## config.mk

```make
export PLATFORM = ihp-sg13g2
export DESIGN_NAME = affine_ctrl_vars_gen
export DESIGN_NICKNAME = d
export VERILOG_FILES = /design/src/rtl/affine_ctrl_vars_gen.sv
export SDC_FILE = /design/constraint.sdc
export NUM_CORES = 1
export LEC_CHECK = 0
export BUFFER_PORTS_ARGS = -buffer_cell sg13g2_buf_4
export CORE_MARGIN = 22
export CORE_UTILIZATION = 50
export DETAILED_ROUTE_END_ITERATION = 7
export GPL_TIMING_DRIVEN = 0
export HOLD_SLACK_MARGIN = 0.15
export PLACE_DENSITY = 0.8
export SLEW_MARGIN = 20
export SYNTH_ARGS = -nofsm -noshare
export SYNTH_HDL_FRONTEND = slang
export SYNTH_SLANG_ARGS = --single-unit
```

## constraint.sdc

```tcl
create_clock -name clk -period 8.5 [get_ports clk]
set_input_delay 1.275 -clock clk [delete_from_list [all_inputs] [get_ports clk]]
set_output_delay 1.275 -clock clk [all_outputs]
set_load 0.02 [all_outputs]
```

## src/rtl/affine_ctrl_vars_gen.sv

```systemverilog
// affine_ctrl_vars_gen: schedule-driven 4-deep affine loop-nest walker feeding one ub port.
// AFFINE_CTRL_LAST_EN adds a 'last' output flagging the final iteration's enable.
module affine_ctrl_vars_gen #(
   parameter int NUM_DIMS = 4,
   parameter int VAR_W    = 16,
   parameter int TIME_W   = 32
) (
   input  logic                       clk,
   input  logic                       rst_n,
   input  logic                       flush,
   input  logic                       start,
   input  logic                       stall,
   input  logic [NUM_DIMS*VAR_W-1:0]  extent,
   input  logic [NUM_DIMS*TIME_W-1:0] time_stride,
   input  logic [TIME_W-1:0]          offset,
   output logic                       valid,
   output logic [NUM_DIMS*VAR_W-1:0]  ctrl_vars,
   output logic                       busy,
   output logic                       done,
   output logic                       error
`ifdef AFFINE_CTRL_LAST_EN
   ,
   output logic                       last
`endif
);
   localparam int KW = (NUM_DIMS > 1) ? $clog2(NUM_DIMS) : 1;

   typedef enum logic [1:0] {IDLE, RUN, FIN} state_t;

   state_t                            state;
   logic [NUM_DIMS-1:0][VAR_W-1:0]    ext, idx, nidx;
   logic [NUM_DIMS-1:0][TIME_W-1:0]   stride, tb, ntb;
   logic [TIME_W-1:0]                 cnt, cnt_nx, base;
   logic [KW-1:0]                     kb;
   logic                              found, any_zero;

   assign ext       = extent;
   assign stride    = time_stride;
   assign ctrl_vars = idx;
   assign busy      = state == RUN;
   assign done      = state == FIN;
   assign cnt_nx    = cnt + TIME_W'(1);
   assign valid     = busy && !stall && (cnt >= tb[NUM_DIMS-1]);
`ifdef AFFINE_CTRL_LAST_EN
   assign last      = valid && !found;
`endif

   // Odometer: kb is the innermost dimension still below its extent
   always_comb begin
      found    = 1'b0;
      kb       = '0;
      any_zero = 1'b0;
      for (int d = 0; d < NUM_DIMS; d++) begin
         if (idx[d] != ext[d] - VAR_W'(1)) begin
            found = 1'b1;
            kb    = KW'(d);
         end
         if (ext[d] == '0) any_zero = 1'b1;
      end
      base = tb[kb] + stride[kb];
      nidx = idx;
      ntb  = tb;
      for (int d = 0; d < NUM_DIMS; d++) begin
         if (d >= int'(kb)) begin
            nidx[d] = (d == int'(kb)) ? idx[d] + VAR_W'(1) : '0;
            ntb[d]  = base;
         end
      end
   end

   always_ff @(posedge clk or negedge rst_n) begin
      if (!rst_n) begin
         state <= IDLE;
         idx   <= '0;
         tb    <= '0;
         cnt   <= '0;
         error <= 1'b0;
      end else if (flush) begin
         state <= IDLE;
         idx   <= '0;
         tb    <= '0;
         cnt   <= '0;
         error <= 1'b0;
      end else if (state != RUN && start) begin
         state <= any_zero ? FIN : RUN;
         idx   <= '0;
         tb    <= {NUM_DIMS{offset}};
         cnt   <= '0;
         error <= 1'b0;
      end else if (state == RUN && !stall) begin
         cnt <= cnt_nx;
         if (valid) begin
            if (!found) begin
               state <= FIN;
            end else begin
               idx <= nidx;
               tb  <= ntb;
               // Late iteration still fires next cycle; only flag it
               if (ntb[NUM_DIMS-1] <= cnt_nx) error <= 1'b1;
            end
         end
      end
   end
endmodule

```

==> impl_results.md <==
- Status: finished clean
- Synth warn: 1
- CP Max Fanout: 8
- Sink Count: 227
- Detailed placement HPWL: 97,400 um
- GP Congestion: 0.561
- Gr usage total: 0.144
- Max-slew headroom: 0.766
- TritonCTS clock tree: done
- Minimum clock period after layout: 7720 ps
- Arrival time worst endpoint: 7870 ps
- Post-CTS sizing: 0
- CTS root buffer: buf_16
- Die width: 322 um
- CP Capture Type: register
- # Taps: 0
- Ports: 297
- Critical path's slowest cell: nor4_2
- Port Buffers: 273
- Power per Cell Area: 81.7 nW/um^2
- Post-synthesis sequential area ratio: 0.287
- Setup violators final: 0
- Drt via density: 6.87
- HP Class: reg -> reg
- H-tree lvl count: 3
- Initial antenna violation count: 0
- WL Metal2: 52,000 um
- Worst r2r src: ctrl_vars[54]
- Synth area leader: dfrbpq_1
- Peak VDD IR: 1.90 mV
- Syn_area_per_cell: 13.0 sq um
- DR iter-0 viols: 2,041
- Hold Crit Endpoint: tb[86]
- Min-delay src: tb[86]
- N_diodes: 0
- Clock Skews: 8.76 ps
- Simple-Gate Fraction of Synth Area: 0.302
- Die Height: 322 um
- Number of fill cells in the layout: 4,267
- Number of distinct library cells after synthesis: 37
- Setup TNS: 0 ps
- Maxcap violations: 0
- Metal4 wire len: 13,500 um
- Main combinational cell family by area after synthesis: simple AND/OR/NAND/NOR gates
- Final ANT Viol Nets: 0
- Reg2reg setup slack: 1780 ps
- Vias in the first global route: 22,429
- Yosys top cell area share: 0.287
- Number of setup buffers added after CTS: 0
- DRC Markers: 0
- XOR/XNOR Fraction of Synth Area: 0.0649
- GRT overflow: 0
- Via count: 23,750
- Final WL: 117,000 um
- Post-CTS Hold Buffers: 0
- Per-cell routed wire length: 34.0 um
- Post-synthesis mux area share: 0.0675
- Highest Signal Layer: Metal5
- Starting density of the core: 0.505
- Final Core Density: 0.596
- Worst R2R Path Depth: 40
- Top-count cell post-synth: nand2_1
- Post-Syn Instances: 2,981
- Worst skew pair latency: 270 ps
- Critical Setup Path Class: in -> reg
- Row count: 73
- Yosys reg bits: 227
- Worst stage delay on the critical path: 310 ps
- Startpoint types: input pin
- Worst path most repeated cell: buf_1
- Die area: 104,000 sq um
- Core ar.: 76,700 sq um
- Largest net degree at the start of global routing: 9
- Leak: 2200 nW
- Slew Viols, Final: 0
- Leading cell types by count after synthesis: nand2_1, o21ai_1, buf_1
- Complex-gate fraction of the synthesized area: 0.175
- P&R area growth vs syn: 18.2%
- Final net count: 3,684
- Syn nets: 3,210
- DRT Pass-1 Iters: 5
- Top post-synthesis cells by area: dfrbpq_1, o21ai_1, mux2_1
- Worst EP required: 8640 ps
- Max-fanout violation count: 0
- Clock Path Buffers: 3
- Worst Tran Pin Value: 588 ps
- Final hold vios: 0
- RSZ-0062 raised after global routing: false
- Max Clock Freq: 0.130 GHz
- Hold-critical path depth: 2
- TritonCTS Buffers: 38
- Share of layout cells above drive strength 1: 0.135
- Metal3 routed WL: 51,400 um
- Post-synth top flop: dfrbpq_1
- CTS clock-pin slew for the worst setup and hold paths: 20 ps
- Syn Std Cell Area: 38,700 sq um
- RR Endpoint: error
- First-pass GRT wire length: 170,000 um
- Final period util: 0.908
==> metrics by stage <==
step	hold slack [ps]	cell area [sq um]	instances	worst slack [ps]	power, mW
3_3_place_gp	271	42700	3254	2320	2.58
6_report	280	45700	3457	779	3.74
2_1_floorplan	262	38700	2981	3230	2.32
4_1_cts	281	45700	3457	964	3.70
5_1_grt	309	45700	3457	507	3.85
3_5_place_dp	275	43800	3415	671	2.62
==> area by class of cell <==
| cell class | instances | area, sq um | share of cell area |
|---|---|---|---|
| buffer | 383 | 3460 | 0.0756 |
| clock buffer | 42 | 1910 | 0.0416 |
| inverter | 98 | 533 | 0.0117 |
| multi-input combinational | 2273 | 23600 | 0.516 |
| sequential | 227 | 11100 | 0.243 |
| timing repair buffer | 434 | 5130 | 0.112 |
==> cells in the final DEF, fill, tap and decap left out, types with 69 or more instances in the layout <==
cell type	synthesis	routed
dfrbpq_1	227	227
a21oi_1	162	162
nor3_1	105	105
buf_4	33	306
buf_1	263	424
a221oi_1	72	72
nand3_1	102	102
nand2b_1	82	82
xnor2_1	110	110
nor2_1	249	249
nand2_1	292	292
o21ai_1	290	290
mux2_1	144	144
and2_1	112	112
inv_1	98	98
a22oi_1	72	72
buf_2	69	69
==> per-layer routing <==
layer   vias to the layer above  track usage
Metal2                    10926        0.341
Metal3                     1403        0.228
Metal4                       61       0.0211
Metal1                    11360            -
Metal5                        -     0.000628
==> power by group <==
group          internal, mW  total, mW  switching [mW]
Combinational         0.425      0.986           0.561
Sequential             1.61       1.66          0.0531
Clock                 0.719       1.09           0.367
Total                  2.75       3.74           0.981
==> flip-flops by register name, indices dropped and copies added, names as in the netlist <==
register,count
tb,128
ctrl_vars,64
state,2
cnt,32
error,1
==> worst max path at each step <==
| stage | startpoint | to | slack [ps] | cells after the start |
|---|---|---|---|---|
| after floorplan | extent[49] | error | 3230 | 32 |
| after global placement | extent[49] | tb[95] | 2320 | 30 |
| after detailed placement | extent[48] | tb[31] | 670 | 37 |
| after CTS | extent[48] | tb[95] | 960 | 37 |
| after global routing | extent[48] | error | 510 | 41 |
| final | extent[48] | error | 780 | 40 |
==> critical path, delay by kind of cell <==
kind	cells	cell delay (ps)
buffers and inverters	18	3320
AND/OR/NAND/NOR	13	2100
AO/OA/AOI/OAI	7	760
multiplexers	2	370
==> kinds of logic after synthesis <==
kind of cell    Yosys count
flops                   227
simple gates           1293
mux                     144
xor+xnor                173
buf+inv                 481
compound gates          663
Note: power is estimated with default switching activity, not from simulation.
